--- src/rtl/spw_pio_link_bridge.sv ---
// Bridge between level-based Qsys PIO handshakes and the strobe-based FIFO-less SpaceWire codec.
// Optional time-code paths are compiled in with `define SPW_PIO_TIMECODE_EN.

module spw_pio_tx_path #(
   parameter int W           = 9,
   parameter int TIMEOUT_CYC = 1023
) (
   input  logic         clk,
   input  logic         rst_n,
   input  logic         arm,
   input  logic         req,
   input  logic [W-1:0] req_data,
   input  logic         codec_ready,
   output logic         codec_write,
   output logic [W-1:0] codec_data,
   output logic         sw_ready,
   output logic         timeout
);
   typedef enum logic [1:0] {TX_IDLE, TX_WAIT, TX_STROBE, TX_DONE} tx_state_t;

   localparam int CNT_W = (TIMEOUT_CYC > 1) ? $clog2(TIMEOUT_CYC) : 1;
   localparam logic [CNT_W-1:0] CNT_LAST = CNT_W'((TIMEOUT_CYC > 0) ? TIMEOUT_CYC - 1 : 0);

   tx_state_t        state_r, state_nx_s;
   logic             req_prev_r;
   logic             rise_s;
   logic             expire_s;
   logic [CNT_W-1:0] cnt_r;
   logic [W-1:0]     data_r;
   logic             write_r, ready_r, timeout_r;

   assign rise_s      = arm & req & ~req_prev_r;
   assign codec_write = write_r;
   assign codec_data  = data_r;
   assign sw_ready    = ready_r;
   assign timeout     = timeout_r;

   // Next-state logic; dropping the request level in WAIT aborts silently
   always_comb begin
      state_nx_s = state_r;
      expire_s   = 1'b0;
      case (state_r)
         TX_IDLE: begin
            if (rise_s) state_nx_s = TX_WAIT;
            else        state_nx_s = TX_IDLE;
         end
         TX_WAIT: begin
            if (!req) begin
               state_nx_s = TX_IDLE;
            end else if (codec_ready) begin
               state_nx_s = TX_STROBE;
            end else if ((TIMEOUT_CYC != 0) && (cnt_r == CNT_LAST)) begin
               expire_s   = 1'b1;
               state_nx_s = TX_IDLE;
            end else begin
               state_nx_s = TX_WAIT;
            end
         end
         TX_STROBE: state_nx_s = TX_DONE;
         TX_DONE: begin
            if (!req) state_nx_s = TX_IDLE;
            else      state_nx_s = TX_DONE;
         end
         default: state_nx_s = TX_IDLE;
      endcase
   end

   // State register, registered outputs decoded from the next state, timeout counter
   always_ff @(posedge clk or negedge rst_n) begin
      if (!rst_n) begin
         state_r    <= TX_IDLE;
         req_prev_r <= 1'b0;
         cnt_r      <= '0;
         data_r     <= '0;
         write_r    <= 1'b0;
         ready_r    <= 1'b0;
         timeout_r  <= 1'b0;
      end else begin
         state_r    <= state_nx_s;
         req_prev_r <= req;
         write_r    <= (state_nx_s == TX_STROBE);
         ready_r    <= (state_nx_s == TX_DONE);
         if ((state_r == TX_IDLE) && rise_s) begin
            data_r <= req_data;
            cnt_r  <= '0;
         end else if (state_r == TX_WAIT) begin
            cnt_r <= cnt_r + CNT_W'(1);
         end
         if (rise_s)        timeout_r <= 1'b0;
         else if (expire_s) timeout_r <= 1'b1;
      end
   end
endmodule

module spw_pio_link_bridge #(
   parameter int DATA_W      = 9,
   parameter int TC_W        = 8,
   parameter int TIMEOUT_CYC = 1023,
   parameter int OVR_W       = 8
) (
   input  logic              clk_clk,
   input  logic              reset_reset_n,
   input  logic [DATA_W-1:0] sw_tx_data,
   input  logic              sw_tx_en,
   output logic              sw_tx_ready,
   output logic              tx_timeout,
   input  logic              codec_tx_ready,
   output logic              codec_tx_write,
   output logic [DATA_W-1:0] codec_tx_data,
   input  logic              codec_rx_valid,
   input  logic [DATA_W-1:0] codec_rx_data,
   output logic [DATA_W-1:0] sw_rx_data,
   output logic              sw_rx_ready,
   input  logic              sw_rx_ack,
`ifdef SPW_PIO_TIMECODE_EN
   input  logic [TC_W-1:0]   sw_tc_data,
   input  logic              sw_tc_en,
   output logic              sw_tc_ready,
   output logic              codec_tc_write,
   output logic [TC_W-1:0]   codec_tc_data,
   input  logic              codec_tc_ready,
   input  logic              codec_tc_valid,
   input  logic [TC_W-1:0]   codec_tc_rx,
   output logic [TC_W-1:0]   sw_tc_rx,
   output logic              sw_tc_rx_ready,
`endif
   output logic [OVR_W-1:0]  rx_overrun_cnt
);
   logic              arm_r;
   logic              ack_prev_r;
   logic              ack_rise_s;
   logic              rx_take_s, rx_drop_s;
   logic [DATA_W-1:0] rx_data_r;
   logic              rx_ready_r;
   logic [OVR_W-1:0]  ovr_r;

   // Edge detectors only arm one cycle after reset so a level held through reset is not a rise
   always_ff @(posedge clk_clk or negedge reset_reset_n) begin
      if (!reset_reset_n) arm_r <= 1'b0;
      else                arm_r <= 1'b1;
   end

   spw_pio_tx_path #(.W(DATA_W), .TIMEOUT_CYC(TIMEOUT_CYC)) u_tx (
      .clk         (clk_clk),
      .rst_n       (reset_reset_n),
      .arm         (arm_r),
      .req         (sw_tx_en),
      .req_data    (sw_tx_data),
      .codec_ready (codec_tx_ready),
      .codec_write (codec_tx_write),
      .codec_data  (codec_tx_data),
      .sw_ready    (sw_tx_ready),
      .timeout     (tx_timeout)
   );

   assign ack_rise_s = arm_r & sw_rx_ack & ~ack_prev_r;

   // An ack rise frees the holding register in the same cycle a new char may arrive
   always_comb begin
      rx_take_s = 1'b0;
      rx_drop_s = 1'b0;
      if (codec_rx_valid) begin
         rx_take_s = ~rx_ready_r | ack_rise_s;
         rx_drop_s = rx_ready_r & ~ack_rise_s;
      end else begin
         rx_take_s = 1'b0;
         rx_drop_s = 1'b0;
      end
   end

   // RX holding register and saturating overrun counter
   always_ff @(posedge clk_clk or negedge reset_reset_n) begin
      if (!reset_reset_n) begin
         ack_prev_r <= 1'b0;
         rx_data_r  <= '0;
         rx_ready_r <= 1'b0;
         ovr_r      <= '0;
      end else begin
         ack_prev_r <= sw_rx_ack;
         if (rx_take_s) begin
            rx_data_r  <= codec_rx_data;
            rx_ready_r <= 1'b1;
         end else if (ack_rise_s) begin
            rx_ready_r <= 1'b0;
         end
         if (rx_drop_s && (ovr_r != {OVR_W{1'b1}})) ovr_r <= ovr_r + OVR_W'(1);
      end
   end

   assign sw_rx_data     = rx_data_r;
   assign sw_rx_ready    = rx_ready_r;
   assign rx_overrun_cnt = ovr_r;

`ifdef SPW_PIO_TIMECODE_EN
   logic [TC_W-1:0] tc_rx_r;
   logic            tc_rx_ready_r;

   spw_pio_tx_path #(.W(TC_W), .TIMEOUT_CYC(TIMEOUT_CYC)) u_tc_tx (
      .clk         (clk_clk),
      .rst_n       (reset_reset_n),
      .arm         (arm_r),
      .req         (sw_tc_en),
      .req_data    (sw_tc_data),
      .codec_ready (codec_tc_ready),
      .codec_write (codec_tc_write),
      .codec_data  (codec_tc_data),
      .sw_ready    (sw_tc_ready),
      .timeout     ()
   );

   // Newest received time-code always overwrites the held one
   always_ff @(posedge clk_clk or negedge reset_reset_n) begin
      if (!reset_reset_n) begin
         tc_rx_r       <= '0;
         tc_rx_ready_r <= 1'b0;
      end else if (codec_tc_valid) begin
         tc_rx_r       <= codec_tc_rx;
         tc_rx_ready_r <= 1'b1;
      end
   end

   assign sw_tc_rx       = tc_rx_r;
   assign sw_tc_rx_ready = tc_rx_ready_r;
`endif
endmodule

--- config.mk ---
export PLATFORM = asap7
export DESIGN_NAME = spw_pio_link_bridge
export DESIGN_NICKNAME = d
export VERILOG_FILES = /design/src/rtl/spw_pio_link_bridge.sv
export SDC_FILE = /design/constraint.sdc
export NUM_CORES = 1
export LEC_CHECK = 0
export ABC_AREA = 1
export BUFFER_PORTS_ARGS = -buffer_cell BUFx2_ASAP7_75t_R
export CELL_PAD_IN_SITES_DETAIL_PLACEMENT = 1
export CELL_PAD_IN_SITES_GLOBAL_PLACEMENT = 1
export CORE_ASPECT_RATIO = 0.5
export CORE_MARGIN = 1
export CORE_UTILIZATION = 45
export CORNER = BC
export CTS_BUF_LIST = BUFx4_ASAP7_75t_R
export DETAILED_ROUTE_END_ITERATION = 8
export GPL_TIMING_DRIVEN = 0
export PLACE_DENSITY_LB_ADDON = 0.3
export SLEW_MARGIN = 20
export SYNTH_ARGS = -nofsm -noshare
export SYNTH_HDL_FRONTEND = slang
export SYNTH_SLANG_ARGS = --single-unit
--- constraint.sdc ---
# times in ps, capacitances in fF
create_clock -name clk_clk -period 215 [get_ports clk_clk]
set_input_delay 43 -clock clk_clk [delete_from_list [all_inputs] [get_ports clk_clk]]
set_output_delay 43 -clock clk_clk [all_outputs]
set_load 1 [all_outputs]
Word level (Yosys, flattened, before mapping)
Index checks and enable logic that the tools add are counted.
Widths: inputs -> output; s select.
{"block": "op_classes", "addsub": 2, "n_mux": 18, "n_bitwise": 10, "eq_ne": 7, "reduce_logical": 6}
{"op": "$mux 10", "n": 2}
{"op": "$mux 1", "n": 12}
{"op": "$add 10x1->10 const B", "n": 1}
{"op": "$eq 10x10->1 const B", "n": 1}
{"op": "$add 8x1->8 const B", "n": 1}
{"op": "$eq 2x2->1 const B", "n": 4}
{"op": "$ne 8x8->1 const B", "n": 1}
{"op": "$pmux 2 s4", "n": 1}
{"op": "$mux 2", "n": 3}
{"op": "$reduce_bool 2->1", "n": 3}
{"op": "$and 1x1->1", "n": 5}
{"op": "$not 1->1", "n": 4}
{"op": "$eq 2x1->1 const B", "n": 1}
{"op": "$logic_and 1x1->1", "n": 2}
{"op": "$logic_not 2->1", "n": 1}
{"op": "$or 1x1->1", "n": 1}
{"block": "totals", "out_inout_bits": 30, "reg_bits": 45, "wordCells": 55}

Longest topological paths before layout
Gate-level depths: netlist of the first run.
{"block": "depth", "depth_word": 7, "mapped_depth": 8, "mapped_depth_nobuf": 7}

Hierarchy
From an unflattened synthesis of the first run, not the netlist that was laid out.
{"block": "unflattened", "cells_unflattened": 231, "area_unflattened_um2": 34.861}
{"module": "spw_pio_tx_path", "area_per_inst_um2": 19.085, "n_inst": 1, "seq_area_each_um2": 9.477, "cells_per_inst": 128}
{"module": "spw_pio_link_bridge", "area_per_inst_um2": 15.776, "n_inst": 1, "seq_area_each_um2": 7.582, "cells_per_inst": 103}

Worst setup path before layout of the first run
No wires, ideal clock.
{"block": "synth_timing", "path_type": "flip-flop to flip-flop", "startpoint": "register ovr_r[0] (netlist: rx_overrun_cnt[0])", "endpoint": "register ovr_r[1] (netlist: rx_overrun_cnt[1])", "path_slack_ps": 57.5, "arrival_ps": 142.4, "required_time_ps": 199.9, "path_stages_with_launch": 9, "setup_ps": 15.1, "period_less_slack_ps": 157.5, "n_path_buf": 1, "path_cell_list": "DFFASRHQNx1 NOR2x2 NAND2x2 NOR2x1 NAND2x1 OAI21x1 BUFx6f NAND2x1 OAI21x1"}
{"block": "synth_between", "elab_chain_len": 2, "word_cells_on_any_way": 3, "classes_between": "add/sub: 1; eq/ne: 1; reduce/logical: 1"}
{"element": "start, declared", "line_no": "135", "source": "logic [OVR_W-1:0] ovr_r;"}
{"element": "start signal, assigned", "line_no": "186", "source": "if (rx_drop_s && (ovr_r != {OVR_W{1'b1}})) ovr_r <= ovr_r + OVR_W'(1);"}
{"element": "parallel branches: the longest is 2 deep, another holds $add 8x1->8"}
Parallel ways; which one is timed is not known.
A chain may end at the register's enable or synchronous reset.

Worst setup path after layout of the first run
{"block": "layout_timing", "startpoint": "register u_tx.state_r[1]", "endpoint": "register u_tx.cnt_r[3]"}
{"block": "layout_between", "elab_chain_len": 3, "word_cells_on_any_way": 5, "classes_between": "eq/ne: 1; mux: 1; reduce/logical: 3"}
{"element": "start, declared", "line_no": "24", "source": "tx_state_t state_r, state_nx_s;"}
{"element": "start signal, assigned", "line_no": "79", "source": "state_r <= state_nx_s;"}
{"element": "$logic_not 2->1", "line_no": "83", "source": "if ((state_r == TX_IDLE) && rise_s) begin"}
{"element": "$logic_and 1x1->1", "line_no": "83"}
{"element": "$mux 10 / $reduce_bool 2->1 (equally long branches)"}
{"element": "end signal, assigned", "line_no": "87", "source": "cnt_r <= cnt_r + CNT_W'(1);"}
{"element": "end, declared", "line_no": "28", "source": "logic [CNT_W-1:0] cnt_r;"}
Parallel ways exist; a longest one is shown, timed or not.

==> results of run 1 <==
## worst paths after layout
| check | from | to | slack [ps] | depth (start not counted) |
|---|---|---|---|---|
| worst max-delay path | u_tx.state_r[1]$_DFF_PN0_ | u_tx.cnt_r[3]$_DFFE_PN0P_ | 32 | 5 |
| worst min-delay path | sw_tx_en | u_tx.req_prev_r$_DFF_PN0_ | 2 | 1 |
| worst max register to register | u_tx.state_r[1]$_DFF_PN0_ | u_tx.cnt_r[3]$_DFFE_PN0P_ | 32 | 5 |
| worst min register to register | u_tx.timeout$_DFFE_PN0P_ | u_tx.timeout$_DFFE_PN0P_ | 40 | 1 |
| max in group asynchronous | reset_reset_n | u_tx.cnt_r[4]$_DFFE_PN0P_ | 158 | 1 |
| min in group asynchronous | reset_reset_n | sw_rx_data[4]$_DFFE_PN0P_ | 21 | 1 |
## area by class of cell
class	count	area (um^2)	share of cell area, %
Buffer	5	0.452	1.11
Clock buffer	6	0.612	1.51
Clock inverter	2	0.175	0.431
Inverter	47	2.26	5.57
Multi-Input combinational cell	126	12.8	31.6
Sequential cell	45	17.1	42.0
Tap cell	44	1.28	3.16
Tie cell	46	2.01	4.96
Timing Repair Buffer	54	3.94	9.69
## cells in the final DEF (no fill, tap or decap)
master | netlist | routed
INVx2 | 5 | 5
INVx3 | 1 | 2
NAND2x2 | 1 | 1
INVx5 | 0 | 1
NAND2x1 | 17 | 17
AO22x1 | 4 | 4
OR2x2 | 2 | 2
AND3x1 | 21 | 21
AND2x2 | 4 | 4
BUFx6f | 1 | 1
AND2x4 | 1 | 1
BUFx4 | 0 | 6
AO21x1 | 24 | 24
TIEHIx1 | 1 | 46
NOR3x1 | 1 | 1
OAI21x1 | 11 | 11
BUFx3 | 1 | 1
DFFASRHQNx1 | 45 | 45
NOR2x1 | 20 | 20
BUFx2 | 3 | 57
INVx8 | 1 | 1
AOI21x1 | 5 | 5
XOR2x2 | 8 | 8
OA21x2 | 2 | 2
NAND3x1 | 3 | 3
INVx1 | 40 | 40
XNOR2x2 | 1 | 1
NOR2x2 | 1 | 1
## kinds of logic (layout without fill, tap and decap cells)
kind of cell	count (synthesis)	count (layout)
compound gates	46	46
xor+xnor	9	9
buf+inv	52	114
flops	45	45
other cells	1	46
simple gates	71	71
## layer usage
layer | vias to the layer above | GRT usage, % | part of all wire, %
M1 | 859 | - | -
M2 | 1193 | 13.7 | 37
M3 | 89 | 14.3 | 51
M4 | 47 | 2.27 | 5.7
M5 | 0 | 2.94 | 6.2
M6 | 0 | 0 | 0
M7 | - | 0 | 0
## timing repair
| item | 4_1_cts | 5_1_grt |
|---|---|---|
| endpoints found under the hold margin | 1 | 0 |
| setup endpoints to repair | 0 | 0 |
| hold buffers | 1 | 0 |
## sequential cells by signal, summed over array words and instances (netlist names)
signal            cells
u_tx.codec_write      1
sw_rx_data            9
sw_rx_ready           1
u_tx.state_r          2
u_tx.timeout          1
u_tx.req_prev_r       1
rx_overrun_cnt        8
u_tx.codec_data       9
ack_prev_r            1
u_tx.sw_ready         1
u_tx.cnt_r           10
arm_r                 1
## worst max-delay path, delay by kind of cell, from the launching register on
| family | cells | cell delay (ps) |
|---|---|---|
| buffers and inverters | 2 | 41 |
| AOI/OAI and AO/OA | 1 | 17 |
| DFF | 1 | 56 |
| and+or+nand+nor | 2 | 52 |
## power by group
group          switching (uW)  leakage [uW]  internal, uW
registers                79.2       0.00500           392
clock network             107      0.000587          73.3
logic                     226        0.0129           232
total                     413        0.0185           698
## through the flow
stage                     worst slack [ps]  cells
after floorplan                       57.5    269
after global placement                42.2    366
after detailed placement              41.0    366
after CTS                             34.1    375
after global routing                  28.0    375
final                                 32.5    375
==> reports/metrics.cfg, run 1 <==
[critical_path]
cp_cell_sequence=INVx1 -> NOR2x1 -> INVx1 -> AND2x2 -> AO22x1
startpoint_type=flop
crit_arrival_ps=212
crit_top_cell=INVx1
path_max_fanout=9
critical_path.max_stage_delay_ps=56
worstSetupPathType=flop to flop
critical_path_required_ps=245
crit_slowest_cell=DFFASRHQNx1
end_kind=flop

[synth]
yosys.area.top_type=DFFASRHQNx1
synthXorXnorAreaFrac_pct=4.42
syn_area_um2=32.6
async_flop_share_pct=100
yosys_most_used_dff=DFFASRHQNx1
synthSimpleGateAreaFrac_pct=20.5
yosysWarnings=1
ys_types=26
synth_top_area_share_pct=52.3
synth-compound-area-share_pct=14.4
synth_comb_area_leader=simple AND/OR/NAND/NOR gates
syn_area_per_cell_um2=0.146
post-synth-top-count-cell=DFFASRHQNx1
netlist_instances=224
ys_ff_latch=45
synth_area_leaders=DFFASRHQNx1 52%, AO21x1 6.4%, AND3x1 5.6%, INVx1 5.4%, NOR2x1 5.4%
synth_top_cells_by_count=45 x DFFASRHQNx1, 40 x INVx1, 24 x AO21x1, 21 x AND3x1, 20 x NOR2x1
ys_seq_area_share_pct=52.3
synthAdderAreaFrac_pct=0

[clock_tree]
postCtsResizedCells=0
cts_tree=built
post_cts.repair.setup_buffers=0
cts.reportedPaths.clkPinSlew_ps=21
cts_max_path_buffers=2
htree_num_levels=2
clock_latency_ps=43
cts_root_buf=BUFx4
cts-buffers-inserted=5
cts_sinks=45

[placed_design]
place_area_um2=39.7
port-buffer-count=53
dp_hpwl_um=469
gp_congestion=0.527

[flow_run]
max-cap-violations=0

[layout]
fillers=532
final_area_um2=40.6
area_growth_pct=24.4
drive_gt1_share_pct=28.4
nNetsFinal=354
diodes=0
final_util_pct=57.0

[timing]
whs_ps=2.49
finalSetupViolations=0
hold_viol=0
setup-tns-final_ps=0
worstMarginPinSlew_ps=151
slew_viol_final=0
period_share_pct=84.9
min_period_ps=183
clock_skew_ps=3.26
max_freq_mhz=5480
rsz0062_at_grt=no
slew_headroom_pct=52.7

[route]
wl_m3_um=305
ant_nets=0
wl_per_cell_um=1.58
drc=0
dr.pass1.iters=2
wl_m4_um=34
wirelength_um=593
vias=2188
routed_via_density=5.83
drt-m2-wl_um=217
drt_iter0_drc=27

[floorplanning]
die_x_um=14.0
start_util_pct=45.8
ios=54
die_area_um2=113
coreArea_um2=71.2
rows=22
fp.dieH_um=8.02

[global_routing]
grt_pass1_vias=2308
overflow=0
grt_max_degree=46
grt_pass1_wl_um=1010
grt_usage_pct=6.80

[power_and_ir_drop]
cellPowerDensity_nw_per_um2=27300
p_leak_uw=0.0185
peakVddDrop_v=0.00928
power_uw=1110

[min_path]
hp-class=primary input to flop

[outcome]
outcome=completed

Note: power is estimated with default switching activity, not from simulation.
==> run 2, diff against run 1 <==
Clock period 215 ps to 170 ps, I/O delays scaled along.
==> run 2 against run 1 <==
Compared with the run above:
- global-route usage unchanged
- largest cell class unchanged
- critical path depth decreased by 3
- critical path type is now flop to output port
- highest routed layer unchanged
- cell count increased by 2.9%
==> reports/metrics.cfg, run 2 (synthesis results as in run 1) <==
[global_routing]
grt_max_degree=46
busiest_layer=M3
overflow=0
m4_usage_pct=2.27
use_m2_pct=13.7
m3_usage_pct=14.3
grt_pass1_vias=2306
grt_usage_pct=6.80
grt_pass1_wl_um=1010

[floorplanning]
rows=22
fp.dieH_um=8.02
ios=54
die_x_um=14.0
start_util_pct=45.8
die_area_um2=113
coreArea_um2=71.2

[critical_path]
crit_slowest_cell=DFFASRHQNx1
critical_path.max_stage_delay_ps=62
path_depth=2
r2r_cells=7
startpoint_type=flop
worstSetupPathType=flop to output port
end_kind=output port
crit_buf_inv=2
path_max_fanout=4
cp_cell_sequence=INVx8 -> BUFx2
crit_family=flip-flops
critical_path_required_ps=136
crit_arrival_ps=133

[timing]
worstMarginPinSlew_ps=153
min_period_ps=167
slew_headroom_pct=52.3
rsz0062_at_grt=yes
hold_viol=0
finalSetupViolations=0
setup-tns-final_ps=0
max_freq_mhz=6000
slew_viol_final=0
clock_skew_ps=3.28
period_share_pct=98.0

[min_path]
hold_depth=2
hp-class=primary input to flop

[layout]
layout_commonest_cell=BUFx2
drive_gt1_share_pct=31.3
largest_reg_flops=10
area_growth_pct=27.3
regMostFlops=u_tx.cnt_r
final_cell_mix=63 x BUFx2, 46 x TIEHIx1, 45 x DFFASRHQNx1
nNetsFinal=365
diodes=0

[route]
wirelength_um=606
drc=0
dr.pass1.iters=2
vias=2261
ant_nets=0
wl_per_cell_um=1.57
routed_via_density=5.86
drt_iter0_drc=39

[clock_tree]
cts.reportedPaths.clkPinSlew_ps=21
clock_latency_ps=43
cts_tree=built
htree_num_levels=2
cts_sinks=45
cts_max_path_buffers=2
cts_root_buf=BUFx4
cts-buffers-inserted=5

[power_and_ir_drop]
cellPowerDensity_nw_per_um2=34700
p_leak_uw=0.0192
peakVddDrop_v=0.0119
power_uw=1440

[placed_design]
gp_congestion=0.527
port-buffer-count=53
dp_hpwl_um=469

[flow_run]
max-cap-violations=0

[outcome]
outcome=completed

## run 2: cell types whose count changed in the layout (fill, tap and decap cells not counted)
| cell | previous run | this run |
|---|---|---|
| BUFx3 | 1 | 6 |
| NOR2x1 | 20 | 19 |
| NOR2x2 | 1 | 2 |
| INVx1 | 40 | 39 |
| BUFx2 | 57 | 63 |
| INVx2 | 5 | 6 |
## run 2: final timing paths
check	from	to	slack [ps]
max reg2reg	rx_overrun_cnt[1]$_DFFE_PN0P_	rx_overrun_cnt[6]$_DFFE_PN0P_	5
max	rx_overrun_cnt[2]$_DFFE_PN0P_	rx_overrun_cnt[2]	3
min	codec_rx_data[8]	sw_rx_data[8]$_DFFE_PN0P_	2
min in group asynchronous	reset_reset_n	sw_rx_data[4]$_DFFE_PN0P_	12
max in group asynchronous	reset_reset_n	u_tx.cnt_r[8]$_DFFE_PN0P_	122
min reg2reg	u_tx.timeout$_DFFE_PN0P_	u_tx.timeout$_DFFE_PN0P_	40
## run 2: cell type report
cell class,count,area (um^2)
Tie cell,46,2.01
Buffer,5,0.452
Inverter,47,2.27
Multi-Input combinational cell,126,12.9
Sequential cell,45,17.1
Tap cell,44,1.28
Clock buffer,6,0.612
Clock inverter,2,0.175
Timing Repair Buffer,65,4.81
Fill cell,533,29.7
## run 2: power breakdown
group          switching, uW  internal, uW  total, uW
clock                    135          92.7        228
sequential              97.4           496        593
combinational            299           320        620
## run 2: what timing repair did
| action | 4_1_cts | 5_1_grt |
|---|---|---|
| hold buffers | 2 | 5 |
| pin swaps | 0 | 1 |
| gates resized for setup | 2 | 1 |
| endpoints found under the setup margin | 5 | 7 |
| hold endpoints to repair | 2 | 5 |
| setup buffers | 0 | 4 |
| gates cloned | 0 | 1 |
## run 2: metrics by stage
step,util [%],std cells,setup WS [ps],hold slack [ps],cell area [um^2]
floorplan,-,269,12.5,17.1,34.6
global placement,55.8,366,-2.84,36.7,39.7
detailed placement,55.8,366,-3.97,36.8,39.7
CTS,57.2,376,0.113,0.154,40.8
global route,58.4,386,-1.63,-0.257,41.6
finish,58.4,386,3.35,1.89,41.6
## run 2: metal layers
| layer | up-vias | wire (um) |
|---|---|---|
| M1 | 881 | - |
| M2 | 1224 | 218 |
| M3 | 109 | 311 |
| M4 | 47 | 41 |
| M5 | 0 | 36 |
| M6 | 0 | 0 |
| M7 | - | 0 |
==> run 3, diff against run 2 <==
Settings changed: CORE_UTILIZATION 45 to 41.
Clock period 170 ps to 140 ps, I/O delays scaled along.
==> run 3 against run 2 <==
Compared with the run above:
- the run now ends with negative setup slack unresolved
- clock-buffer cell count is 1 lower
- worst setup slack worse by 28 ps
- cell area grew 21%
- via count rose by 16%
- routed wire length grew 31%
- die area is 7.8% higher
- register-to-register slack worse by 27 ps
- critical endpoint is now rx_overrun_cnt[1]
==> reports/metrics.cfg, run 3 (synthesis results as in run 1) <==
[placed_design]
gp_congestion=0.518
dp_hpwl_um=476
place_area_um2=40.0
port-buffer-count=53

[layout]
layout_commonest_cell=BUFx3
final_cell_mix=86 x BUFx3, 46 x TIEHIx1, 45 x DFFASRHQNx1
regMostFlops=u_tx.cnt_r
drive_gt1_share_pct=49.8
largest_reg_flops=10
final_area_um2=50.4
nNetsFinal=437
diodes=0
area_growth_pct=54.4

[clock_tree]
cts.reportedPaths.clkPinSlew_ps=21
clock_latency_ps=44
htree_num_levels=2
cts_root_buf=BUFx4
cts_max_path_buffers=2
cts-buffers-inserted=5
cts_tree=built
cts_sinks=45

[timing]
worst_slack_ps=-24.3
rsz0062_at_grt=yes
slew_viol_final=0
finalSetupViolations=47
whs_ps=3.31
min_period_ps=164
clock_skew_ps=3.16
max_freq_mhz=6090
hold_viol=0
slew_headroom_pct=50.7
period_share_pct=117
worstMarginPinSlew_ps=158

[route]
vias=2616
wl_m3_um=435
routed_via_density=5.69
ant_nets=0
wl_m4_um=45
wirelength_um=791
dr.pass1.iters=4
drt-m2-wl_um=270
drc=0
drt_iter0_drc=24
wl_per_cell_um=1.72

[power_and_ir_drop]
p_leak_uw=0.0286
cellPowerDensity_nw_per_um2=43900
peakVddDrop_v=0.0161
power_uw=2210

[global_routing]
m3_usage_pct=17.7
use_m2_pct=14.5
grt_pass1_vias=2617
grt_pass1_wl_um=1190
m4_usage_pct=2.13
overflow=0
grt_max_degree=46
grt_usage_pct=7.72
busiest_layer=M3

[critical_path]
end_kind=output port
startpoint_type=flop
path_max_fanout=2
worstSetupPathType=flop to output port
critical_path_required_ps=112
crit_arrival_ps=136

[min_path]
hp-class=primary input to flop

[floorplanning]
fp.dieH_um=8.31
start_util_pct=41.8
ios=54
coreArea_um2=78.1
rows=23
die_x_um=14.6
die_area_um2=121

[outcome]
violations=negative setup slack
outcome=finished, violations left

[flow_run]
max-cap-violations=0

[run 3: changes by cell type in the layout (fill, tap and decap cells not counted), sizes merged]
cell | before | now
INV | 49 | 50
BUF | 76 | 147
[run 3: area by class of cell]
class | count | area [um^2]
Buffer | 5 | 0.729
Clock buffer | 5 | 0.510
Clock inverter | 3 | 0.219
Fill cell | 597 | 27.8
Inverter | 47 | 2.35
Multi-Input combinational cell | 126 | 14.1
Sequential cell | 45 | 17.1
Tap cell | 46 | 1.34
Tie cell | 46 | 2.01
Timing Repair Buffer | 137 | 12.0
[run 3: critical path: stages (launching register included)]
cell and delay (ps):
DFFASRHQNx1 53, BUFx3 20, INVx2 6, BUFx3 12
[run 3: metal layers]
| layer | part of all wire [%] | vias to the layer above |
|---|---|---|
| M3 | 55 | 110 |
| M6 | 0 | 0 |
| M2 | 34 | 1430 |
| M5 | 5.1 | 0 |
| M7 | 0 | - |
| M4 | 5.7 | 52 |
| M1 | - | 1024 |
[run 3: power by group]
| group | switching (uW) | internal, uW | total (uW) |
|---|---|---|---|
| Sequential | 91.2 | 602 | 693 |
| Clock | 170 | 96.8 | 267 |
| Combinational | 522 | 727 | 1250 |
| Total | 784 | 1430 | 2210 |
[run 3: path summary, 6_finish.rpt]
kind	start	endpoint	slack [ps]	cells after the start
min in group asynchronous	reset_reset_n	sw_rx_data[1]$_DFFE_PN0P_	5	1
max in group asynchronous	reset_reset_n	u_tx.cnt_r[3]$_DFFE_PN0P_	97	1
setup reg to reg	rx_overrun_cnt[1]$_DFFE_PN0P_	rx_overrun_cnt[4]$_DFFE_PN0P_	-22	8
hold reg to reg	u_tx.cnt_r[9]$_DFFE_PN0P_	u_tx.cnt_r[9]$_DFFE_PN0P_	42	1
hold / removal	sw_tx_data[1]	u_tx.codec_data[1]$_DFFE_PN0P_	3	3
setup / recovery	rx_overrun_cnt[1]$_DFFE_PN0P_	rx_overrun_cnt[1]	-24	3
[run 3: timing repair]
action	in CTS	in global routing
setup endpoints to repair	59	66
pin swaps	24	18
gates cloned	3	2
hold buffers	15	0
setup buffers	43	21
resized for setup	49	27
hold endpoints to repair	13	0
[run 3: stage by stage]
step	setup slack, ps	instances	TNS (ps)	util [%]
final	-24.3	460	-480	64.5
after global routing	-29.1	460	-761	64.5
after CTS	-21.6	437	-470	61.2
after detailed placement	-29.4	368	-535	51.2
after global placement	-25.2	368	-466	51.2
after floorplan	-17.5	269	-183	-
